## src/rtl/bcd_down_counter_pkg.sv

```systemverilog
// bcd_down_counter_pkg: shared BCD constants, mode and run/halt state encodings.
package bcd_down_counter_pkg;
  localparam logic [3:0] BCD_MAX = 4'd9;
  localparam logic [3:0] BCD_ZERO = 4'd0;
  typedef enum logic {MODE_WRAP = 1'b0, MODE_ONESHOT = 1'b1} mode_t;
  typedef enum logic {RUN = 1'b0, HALT = 1'b1} state_t;
endpackage

```

## src/rtl/bcd_digit_dn.sv

```systemverilog
// bcd_digit_dn: one BCD digit register with clamped load and decrement-with-wrap.
module bcd_digit_dn
  import bcd_down_counter_pkg::*;
(
  input  logic       clk,
  input  logic       rst,
  input  logic       load,
  input  logic [3:0] din,
  input  logic       dec,
  output logic [3:0] d,
  output logic       is_zero,
  output logic       clamped
);
  assign clamped = din > BCD_MAX;
  assign is_zero = d == BCD_ZERO;
  always_ff @(posedge clk or posedge rst)
    if (rst) d <= BCD_ZERO;
    else if (load) d <= clamped ? BCD_MAX : din;
    else if (dec) d <= is_zero ? BCD_MAX : d - 4'd1;
endmodule

```

## src/rtl/bcd_down_counter.sv

```systemverilog
// bcd_down_counter: cascadable multi-digit BCD down counter with wrap and one-shot modes.
module bcd_down_counter
  import bcd_down_counter_pkg::*;
#(
  parameter int DIGITS = 2,
  parameter bit ONESHOT_DEFAULT = 1'b0
) (
  input  logic                clk,
  input  logic                rst,
  input  logic                load,
  input  logic [4*DIGITS-1:0] load_val,
  input  logic                en,
  input  logic                oneshot,
  output logic [4*DIGITS-1:0] q,
  output logic                zero,
  output logic                borrow,
  output logic                done,
  output logic                halted,
  output logic                load_err
);
  localparam int W = 4 * DIGITS;
  state_t state, state_nxt;
  mode_t mode;
  logic [DIGITS:0] low_zero;
  logic [DIGITS-1:0] is_zero, clamped, dec;
  logic run, borrow_nxt, done_nxt;
  assign low_zero[0] = 1'b1;
  for (genvar g = 0; g < DIGITS; g++) begin : g_dig
    // a digit only borrows once every lower digit sits at zero
    assign low_zero[g+1] = low_zero[g] & is_zero[g];
    assign dec[g] = run & low_zero[g];
    bcd_digit_dn u_dig (
      .clk(clk), .rst(rst), .load(load), .din(load_val[4*g+:4]), .dec(dec[g]),
      .d(q[4*g+:4]), .is_zero(is_zero[g]), .clamped(clamped[g])
    );
  end
  assign zero = low_zero[DIGITS];
  assign halted = state == HALT;
  assign run = en & ~load & ~halted;
  always_comb begin
    borrow_nxt = run & zero & (mode == MODE_WRAP);
    done_nxt = run & (mode == MODE_ONESHOT) & (q == W'(1));
    state_nxt = load ? ((oneshot && load_val == '0) ? HALT : RUN) : (done_nxt ? HALT : state);
  end
  always_ff @(posedge clk or posedge rst)
    if (rst) begin
      state <= ONESHOT_DEFAULT ? HALT : RUN;
      mode <= mode_t'(ONESHOT_DEFAULT);
      borrow <= 1'b0;
      done <= 1'b0;
      load_err <= 1'b0;
    end else begin
      state <= state_nxt;
      mode <= load ? mode_t'(oneshot) : mode;
      borrow <= borrow_nxt;
      done <= done_nxt;
      load_err <= load & |clamped;
    end
endmodule

```

## config.mk

```make
export PLATFORM = asap7
export DESIGN_NAME = bcd_down_counter
export DESIGN_NICKNAME = d
export VERILOG_FILES = /design/src/rtl/bcd_down_counter_pkg.sv /design/src/rtl/bcd_digit_dn.sv /design/src/rtl/bcd_down_counter.sv
export SDC_FILE = /design/constraint.sdc
export NUM_CORES = 1
export LEC_CHECK = 0
export BUFFER_PORTS_ARGS = -buffer_cell BUFx2_ASAP7_75t_R
export CAP_MARGIN = 5
export CORE_ASPECT_RATIO = 1.2
export CORE_UTILIZATION = 56
export CORNER = BC
export DETAILED_ROUTE_END_ITERATION = 12
export GPL_TIMING_DRIVEN = 0
export PLACE_DENSITY_LB_ADDON = 0.3
export SYNTH_ARGS = -nofsm -noshare
export SYNTH_HDL_FRONTEND = slang
export SYNTH_SLANG_ARGS = --single-unit
```

## constraint.sdc

```tcl
# times in ps, capacitances in fF
create_clock -name clk -period 305 [get_ports clk]
set_clock_uncertainty 5 [all_clocks]
set_input_delay 45.75 -clock clk [delete_from_list [all_inputs] [get_ports clk]]
set_output_delay 45.75 -clock clk [all_outputs]
set_load 1 [all_outputs]
```

# Yosys cells after proc, flatten, opt, wreduce, memory -nomap -nowiden

Cells that the tools add are included.

Register bits: 13
Bits in latches: 0
Memory bits (writable): 0
Memory bits (read-only): 0
Input bits: 13
Output and inout bits: 13
Word-level logic and storage cells: 43
Memories kept: 0

$add $sub $neg: 2
Multipliers: 0
Div/mod/pow operators: 0
Magnitude comparators: 2
Equal/unequal tests: 1
Shifts and indexed selects: 0
Mux-type cells: 11
Bitwise gates (word level): 12
Reductions and logical operators: 8

Operator list:

| operator                                              | number |
|---|---|
| 2-to-1 mux 4 bit                                      | 8 |
| bitwise AND 1 bit                                     | 9 |
| equality test 8 x 1 -> 1 bit (second input constant)  | 1 |
| greater-than comparator 4 bit (second input constant) | 2 |
| zero test 4 bit                                       | 2 |
| zero test 8 bit                                       | 1 |
| subtractor 4 x 1 -> 4 bit (second input constant)     | 2 |
| nonzero test 2 bit                                    | 3 |
| 2-to-1 mux 1 bit                                      | 3 |
| inverter 1 bit                                        | 3 |
| OR reduction 2 bit                                    | 1 |
| logical AND 1 bit                                     | 1 |

# Logic depth before layout (Yosys ltp)

Gate-level depths: netlist of run 1.

Depth after elaboration: 7
Mapped depth: 5
Depth with buffers taken out: 4

# Cells and area by module

A second synthesis of run 1 with hierarchy kept.

Cell total of the unflattened synthesis: 99
Area total of the unflattened synthesis: 12.393 um^2

By module, submodules not included:

| module           | instances | cells each | area an instance (um^2) | sequential area each (um^2) |
|---|---|---|---|---|
| bcd_digit_dn     | 2         | 34         | 4.243                   | 1.516 |
| bcd_down_counter | 1         | 31         | 3.907                   | 1.895 |

# Worst setup path before layout of run 1

OpenSTA, ideal clock, no wires.

Path kind: reg2out
From: register g_dig[1].u_dig.d[1]
To: output port zero
Arrival: 122.6 ps
Data required time: 254.2 ps
Path slack: 131.7 ps
Stages on the path, launching flop included: 4
Path buffers: 0
Cells stage by stage: DFFASRHQNx1 -> AND4x1 -> AND3x2 -> AND3x1

Word-level cells in the longest chain between the ends: 2

RTL lines:

| item                   | line                   | source |
|---|---|---|
| from (decl)            | bcd_digit_dn.sv:10     | `output logic [3:0] d,` |
| from (signal assigned) | bcd_digit_dn.sv:18     | `else if (load) d <= clamped ? BCD_MAX : din;` |
| from (signal assigned) | bcd_digit_dn.sv:19     | `else if (dec) d <= is_zero ? BCD_MAX : d - 4'd1;` |
| zero test 4 bit        | bcd_digit_dn.sv:15     | `assign is_zero = d == BCD_ZERO;` |
| bitwise AND 1 bit      | bcd_down_counter.sv:30 | `assign low_zero[g+1] = low_zero[g] & is_zero[g];` |
| to (decl)              | bcd_down_counter.sv:15 | `output logic zero,` |

No other way between the ends.

# Worst setup path in the final report of run 1

Same ends and word-level chain as after synthesis.

==> tab_implementation.tex, run 1 <==
\begin{tabular}{lr}
\hline
Metric & Value \\
\hline
\multicolumn{2}{l}{\textbf{Power and ir drop}} \\
Net switching power & 55.1 uW \\
Switching share of total power & 0.356 \\
Post-route total power & 155 uW \\
Largest voltage drop on the vdd net & 3.64 mV \\
Lkg Pwr & 7.38 nW \\
Power density normalized to cell area & 9900 mW/mm\^{}2 \\
Relative contribution of sequential cells to total power & 0.405 \\
Combinational power share & 0.347 \\
Internal Pwr Total & 99.6 uW \\
Portion of total power attributed to the clock network & 0.248 \\
\multicolumn{2}{l}{\textbf{Final layout}} \\
Nets & 146 \\
Number of diodes & 0 \\
Layout cell share with drive strength beyond 1 & 0.379 \\
Number of fill cells in the layout & 114 \\
Area used by sequential logic in the layout & 4.93 um\^{}2 \\
Total area of multi-input combinational cells & 5.85 um\^{}2 \\
Area growth from synthesis to final layout & 30.9\% \\
\multicolumn{2}{l}{\textbf{Drt}} \\
Antenna-violating nets left & 0 \\
Post-detailed-route DRC marker count & 0 \\
Total number of vias & 954 \\
Top layer used by detailed routing & M5 \\
Wire per inst & 1.40 um \\
Via count normalized by instance count & 5.68 \\
M3 Wirelength & 118 um \\
Wire length the detailed router placed on M2 & 75 um \\
Violation count after the first detailed-routing iteration & 14 \\
M4 routed wirelength & 23 um \\
Total wire length after detailed routing & 236 um \\
Number of detailed-routing iterations run before antenna repair & 3 \\
\multicolumn{2}{l}{\textbf{Setup path}} \\
Top fanout value on the critical path & 6 \\
Startpoint-to-endpoint class of the critical path & register to output pin \\
Worst setup path startpoint & g\_dig[1].u\_dig.d[1]\$\_DFFE\_PP0P\_ \\
Slack of the worst reg-to-reg path & 126 ps \\
Slowest cell on the critical path & DFFASRHQNx1 \\
Arrival time worst endpoint & 177 ps \\
Endpoint class of the critical path & output pin \\
Req. time, crit path & 254 ps \\
Crit path cell chain & AND4x1 > AND3x2 > AND3x1 > BUFx2 \\
Launching element type of the critical path & register \\
Startpoint of the lowest-slack register-to-register path & g\_dig[0].u\_dig.d[1]\$\_DFFE\_PP0P\_ \\
Max stage delay on crit path & 60 ps \\
\multicolumn{2}{l}{\textbf{Synthesis}} \\
Top cells by area, synth & DFFASRHQNx1 41\%, INVx1 6.2\%, OA21x2 6.0\%, NAND2x1 5.1\%, AO32x1 4.9\% \\
Post-synth design cell area & 11.9 um\^{}2 \\
Syn. warnings & 1 \\
Synth Flop Type & DFFASRHQNx1 \\
Async SR Flop Fraction & 1.00 \\
Flop and latch count out of synthesis & 13 \\
Biggest area consumer among synthesized cells & DFFASRHQNx1 \\
Gate count of the mapped netlist & 91 \\
Part of the Yosys area used for sequential elements & 0.413 \\
Top-area cell type share of the netlist area & 0.413 \\
Count of cell types in the netlist & 24 \\
Most frequently used cell type in the post-synthesis netlist & INVx1 \\
Mean instance size in the synthesized netlist & 0.131 um\^{}2 \\
Leading post-synthesis cells by instance count & 17 x INVx1, 13 x DFFASRHQNx1, 7 x NAND2x1, 7 x OA21x2, 6 x AO21x1 \\
\multicolumn{2}{l}{\textbf{Floorplanning}} \\
Die width & 6.22 um \\
Area of the die & 43.9 um\^{}2 \\
Total I/O pin count & 26 \\
Site Rows & 18 \\
Area inside the core boundary & 20.2 um\^{}2 \\
Initial core utilization & 0.591 \\
Die span in y & 7.06 um \\
\multicolumn{2}{l}{\textbf{STA}} \\
Period utilization & 0.747 \\
Post-route minimum period & 228 ps \\
Number of hold violations in the final report & 0 \\
Transition at the pin with the smallest max-transition slack & 79.6 ps \\
Max frequency & 4390 MHz \\
Final setup TNS & 0 ps \\
Number of max-slew violations in the final report & 0 \\
Final Setup Violations & 0 \\
Max-slew headroom & 0.751 \\
RSZ-0062 raised after global routing & false \\
\multicolumn{2}{l}{\textbf{Clock tree}} \\
Cell at the root of the clock tree & BUFx2 \\
Num CTS Buffers & 3 \\
CTS H-tree lvls & 1 \\
Resize count post-CTS & 0 \\
Hold bufs inserted after CTS & 0 \\
Clock insertion delay at the later pin of the skew report & 31 ps \\
Clock tree from TritonCTS & built \\
Maximum buffer depth of the clock tree & 2 \\
Post-CTS setup repair buffer count & 0 \\
Clock Sink Count & 13 \\
Clock-pin slew on the worst setup and hold paths & 17 ps \\
\multicolumn{2}{l}{\textbf{Global routing}} \\
Via count of the first global-routing pass & 992 \\
Largest net degree at the start of global routing & 14 \\
Total congestion overflow after global routing & 0 \\
Global-route usage over all layers & 0.0751 \\
Wire length of the first global-routing pass & 396 um \\
\multicolumn{2}{l}{\textbf{Outcome}} \\
Status & complete, no violations \\
\multicolumn{2}{l}{\textbf{Placed design}} \\
Hpwl dp & 192 um \\
Number of buffers added on ports & 25 \\
Routability cong. & 0.482 \\
\multicolumn{2}{l}{\textbf{Min path}} \\
Hold Startpoint & oneshot \\
Worst min-delay path category & primary input to register \\
\multicolumn{2}{l}{\textbf{Run}} \\
Number of violations of the max-capacitance limit & 0 \\
\hline
\end{tabular}
-- layout make-up --
type / instances / share of cell area
Sequential cell: 13 / 0.315
Multi-Input combinational cell: 56 / 0.374
Clock buffer: 4 / 0.0187
Buffer: 4 / 0.0243
Tap cell: 36 / 0.0672
Inverter: 17 / 0.0476
Tie cell: 13 / 0.0364
Timing Repair Buffer: 25 / 0.117
-- critical path: cells and delay by family (launching register included) --
kind / cells / cell delay [ps]
buf+inv: 1 / 14
flops: 1 / 60
simple gates: 3 / 71
-- per-layer routing --
metal  up-vias  global-route usage
M1         378                   -
M2         504               0.129
M3          52               0.151
M5           0              0.0501
M6           0                   0
M4          20              0.0389
M7           -                   0
-- per-stage QoR --
stage / hold WS (ps) / util / instances / setup WS, ps / area, um^2
global route: 22.2 / 0.773 / 168 / 73.4 / 15.6
CTS: 23.7 / 0.773 / 168 / 78.2 / 15.6
detailed placement: 42.8 / 0.759 / 164 / 114 / 15.3
floorplan: 41.5 / - / 103 / 132 / 12.5
finish: 24.2 / 0.773 / 168 / 77.3 / 15.6
global placement: 43.5 / 0.759 / 164 / 115 / 15.3
-- cells in the final DEF (no fill, tap or decap) --
cell | synthesis | routed
INVx1 | 17 | 17
OR4x1 | 2 | 2
OR3x1 | 3 | 3
AND3x2 | 1 | 1
XNOR2x2 | 2 | 2
NAND3x1 | 1 | 1
NAND2x1 | 7 | 7
AND4x2 | 2 | 2
BUFx6f | 1 | 1
AO32x1 | 5 | 5
OA21x2 | 7 | 7
DFFASRHQNx1 | 13 | 13
BUFx3 | 1 | 1
BUFx2 | 2 | 31
AO21x1 | 6 | 6
AND2x2 | 4 | 4
TIEHIx1 | 1 | 13
OAI22x1 | 1 | 1
AND3x1 | 4 | 4
AND5x2 | 1 | 1
AND5x1 | 1 | 1
NOR2x1 | 5 | 5
AND4x1 | 2 | 2
OAI21x1 | 2 | 2
-- state kept, by name, indices dropped and copies added (netlist names) --
signal and count:
borrow 1, done 1, g_dig.u_dig.d 8, halted 1
load_err 1, mode 1
-- cell families after synthesis --
family                    count (synthesis)  share of synthesized area
other                                     1                    0.00366
and+or+nand+nor                          33                      0.278
AOI/OAI and AO/OA                        21                      0.184
DFF                                      13                      0.413
xor gates and xnor gates                  2                     0.0269
buffers and inverters                    21                     0.0940
-- power groups by stage --
stage | combinational, mW | sequential (mW) | clock [mW]
after global placement | 0.0530 | 0.0637 | 0
after detailed placement | 0.0536 | 0.0638 | 0
after global routing | 0.0562 | 0.0631 | 0.0410
after CTS | 0.0538 | 0.0625 | 0.0388
after floorplan | 0.0392 | 0.0630 | 0
final | 0.0537 | 0.0626 | 0.0384
-- path summary, 6_finish.rpt --
kind	endpoint	depth (start not counted)
min in group asynchronous	load_err$_DFF_PP0_	2
min reg2reg	borrow$_DFF_PP0_	1
min	mode$_DFFE_PP0P_	2
max in group asynchronous	g_dig[0].u_dig.d[2]$_DFFE_PP0P_	2
max	zero	4
max reg2reg	g_dig[1].u_dig.d[0]$_DFFE_PP0P_	4
Power figures use the tool's default switching activity.
==> run 2: changes to the inputs <==
- CORE_UTILIZATION: 56 -> 52
- clock period: 305 -> 220 ps (I/O delays scaled with it)
==> run 2 against run 1 <==
Largest cell class unchanged. Critical path depth unchanged. Critical path type unchanged. Sequential share of layout area down 0.12 points. Wire length fell by 0.85%. Highest routed layer unchanged. Worst setup slack lost 70 ps. Final cell count up 1.2%. Combinational power rose by 39%. Total power increased by 38%. Sequential power grew 38%. Via count up 2.6%. Non-clock buffer count is the same. Core utilization decreased by 6.6 points.
==> tab_implementation.tex, run 2 (synthesis results as in run 1) <==
\begin{tabular}{lr}
\hline
Metric & Value \\
\hline
\multicolumn{2}{l}{\textbf{Clock tree}} \\
Clock insertion delay at the later pin of the skew report & 30 ps (about the same) \\
Clock-pin slew on the worst setup and hold paths & 17 ps (about the same) \\
CTS H-tree lvls & 1 (unchanged) \\
Num CTS Buffers & 3 (unchanged) \\
Cell at the root of the clock tree & BUFx2 \\
Hold bufs inserted after CTS & 0 (unchanged) \\
Resize count post-CTS & 0 (unchanged) \\
Clock Sink Count & 13 (unchanged) \\
Post-CTS setup repair buffer count & 0 (unchanged) \\
Clock tree from TritonCTS & built \\
Maximum buffer depth of the clock tree & 2 (unchanged) \\
\multicolumn{2}{l}{\textbf{Placed design}} \\
Number of buffers added on ports & 25 (unchanged) \\
Placed cell count & 166 (+1.2\%) \\
Hpwl dp & 196 um (+2.1\%) \\
Routability cong. & 0.479 (-0.56\%) \\
\multicolumn{2}{l}{\textbf{Final layout}} \\
Post-Layout Cell Count & 170 (+1.2\%) \\
Area growth from synthesis to final layout & 31.4\% \\
Number of diodes & 0 (unchanged) \\
Number of flip-flops in the largest register & 8 (unchanged) \\
Nets & 146 (unchanged) \\
Commonest non-fill, non-tap cells in the layout & 31 x BUFx2, 17 x INVx1, 13 x DFFASRHQNx1, 13 x TIEHIx1 \\
Register name with the most flops & g\_dig.u\_dig.d \\
Leading cell type in the layout, fill and taps excluded & BUFx2 \\
Layout cell share with drive strength beyond 1 & 0.379 (unchanged) \\
\multicolumn{2}{l}{\textbf{STA}} \\
Final setup TNS & 0 ps (unchanged) \\
Number of hold violations in the final report & 0 (unchanged) \\
Max-slew headroom & 0.757 (+0.00592) \\
Period utilization & 0.968 \\
Max frequency & 4700 MHz \\
Transition at the pin with the smallest max-transition slack & 77.7 ps (-1.89 ps) \\
Number of max-slew violations in the final report & 0 (unchanged) \\
RSZ-0062 raised after global routing & false \\
Final Setup Violations & 0 (unchanged) \\
Post-route minimum period & 213 ps \\
\multicolumn{2}{l}{\textbf{Floorplanning}} \\
Die width & 6.37 um (+2.6\%) \\
Initial core utilization & 0.539 (-0.0521) \\
Total I/O pin count & 26 (unchanged) \\
Area of the die & 46.2 um\^{}2 (+5.3\%) \\
Die span in y & 7.25 um (+2.7\%) \\
Area inside the core boundary & 22.2 um\^{}2 (+9.7\%) \\
Site Rows & 19 (+1) \\
\multicolumn{2}{l}{\textbf{Setup path}} \\
Arrival time worst endpoint & 175 ps (-2 ps) \\
Reg-to-reg endpoint & g\_dig[1].u\_dig.d[0]\$\_DFFE\_PP0P\_ \\
Cell count of the worst reg-to-reg path & 4 (unchanged) \\
Max stage delay on crit path & 59 ps (about the same) \\
Slack of the worst reg-to-reg path & 40 ps (-86 ps) \\
Startpoint of the lowest-slack register-to-register path & g\_dig[0].u\_dig.d[1]\$\_DFFE\_PP0P\_ \\
Top delay family on crit path & simple AND/OR/NAND/NOR gates \\
Launching element type of the critical path & register \\
Startpoint-to-endpoint class of the critical path & register to output pin \\
Endpoint class of the critical path & output pin \\
Critical path buffers and inverters & 1 (unchanged) \\
Slowest cell on the critical path & DFFASRHQNx1 \\
Req. time, crit path & 182 ps (-72 ps) \\
Top fanout value on the critical path & 6 (unchanged) \\
Crit path cell chain & AND4x1 > AND3x2 > AND3x1 > BUFx2 \\
\multicolumn{2}{l}{\textbf{Drt}} \\
Post-detailed-route DRC marker count & 0 (unchanged) \\
Total number of vias & 979 (+2.6\%) \\
Wire per inst & 1.38 um (-2.0\%) \\
Total wire length after detailed routing & 234 um (-0.85\%) \\
Number of detailed-routing iterations run before antenna repair & 2 (-1) \\
Antenna-violating nets left & 0 (unchanged) \\
Via count normalized by instance count & 5.76 (+1.4\%) \\
Violation count after the first detailed-routing iteration & 8 (-6) \\
\multicolumn{2}{l}{\textbf{Power and ir drop}} \\
Power density normalized to cell area & 13600 mW/mm\^{}2 (+38\%) \\
Largest voltage drop on the vdd net & 4.09 mV (+12\%) \\
Lkg Pwr & 7.38 nW (unchanged) \\
\multicolumn{2}{l}{\textbf{Global routing}} \\
Largest net degree at the start of global routing & 14 (unchanged) \\
Wire length of the first global-routing pass & 391 um (-1.3\%) \\
Total congestion overflow after global routing & 0 (unchanged) \\
Global-route usage over all layers & 0.0673 (-0.00786) \\
Via count of the first global-routing pass & 974 (-1.8\%) \\
\multicolumn{2}{l}{\textbf{Run}} \\
Number of violations of the max-capacitance limit & 0 (unchanged) \\
\multicolumn{2}{l}{\textbf{Outcome}} \\
Status & complete, no violations \\
\multicolumn{2}{l}{\textbf{Min path}} \\
Worst min-delay path category & primary input to asynchronous set/reset pin \\
\hline
\end{tabular}
run 2: cell counts in the layout (fill, tap and decap cells not counted):
Identical to the previous run, type by type.
run 2: through the flow:
stage	util	power, mW	setup WS (ps)	instance area [um^2]	hold slack (ps)
6_report	0.708	0.214	7.08	15.7	12.3
5_1_grt	0.708	0.221	2.42	15.7	11.3
4_1_cts	0.708	0.215	6.79	15.7	12.0
3_5_place_dp	0.695	0.163	43.1	15.4	43.1
3_3_place_gp	0.695	0.162	43.4	15.4	43.0
2_1_floorplan	-	0.142	51.1	12.5	30.6
run 2: worst max-delay path by stage:
stage,startpoint,endpoint,slack (ps),cells past startpoint
after CTS,g_dig[1].u_dig.d[0]$_DFFE_PP0P_,zero,7,5
after global routing,g_dig[1].u_dig.d[0]$_DFFE_PP0P_,zero,2,5
after floorplan,g_dig[1].u_dig.d[1]$_DFFE_PP0P_,halted$_DFFE_PP0P_,51,4
after detailed placement,g_dig[1].u_dig.d[1]$_DFFE_PP0P_,zero,43,4
after global placement,g_dig[1].u_dig.d[1]$_DFFE_PP0P_,zero,43,4
final,g_dig[1].u_dig.d[1]$_DFFE_PP0P_,zero,7,4
run 2: worst reg2reg max path: stages (launching register included):
cell and delay, ps:
DFFASRHQNx1 56, AND5x1 44, AND2x2 26, XNOR2x2 23, OA21x2 14
run 2: cell type report:
type | count | area (um^2)
Clock buffer | 4 | 0.292
Fill cell | 134 | 6.47
Inverter | 17 | 0.744
Timing Repair Buffer | 25 | 1.82
Tap cell | 38 | 1.11
Multi-Input combinational cell | 56 | 5.85
Sequential cell | 13 | 4.93
Buffer | 4 | 0.379
Tie cell | 13 | 0.569
run 2: power breakdown:
part	switching (mW)	leakage (nW)	internal (mW)
sequential	0.0105	1.46	0.0761
combinational	0.0368	5.75	0.0378
clock	0.0283	0.174	0.0242
total	0.0755	7.38	0.138
run 2: routing by layer:
| metal | wire [um] | vias to the layer above | global-route usage |
|---|---|---|---|
| M1 | - | 378 | - |
| M2 | 79 | 518 | 0.129 |
| M3 | 121 | 64 | 0.142 |
| M4 | 16 | 19 | 0.0197 |
| M5 | 17 | 0 | 0.0410 |
| M6 | 0 | 0 | 0 |
| M7 | 0 | - | 0 |
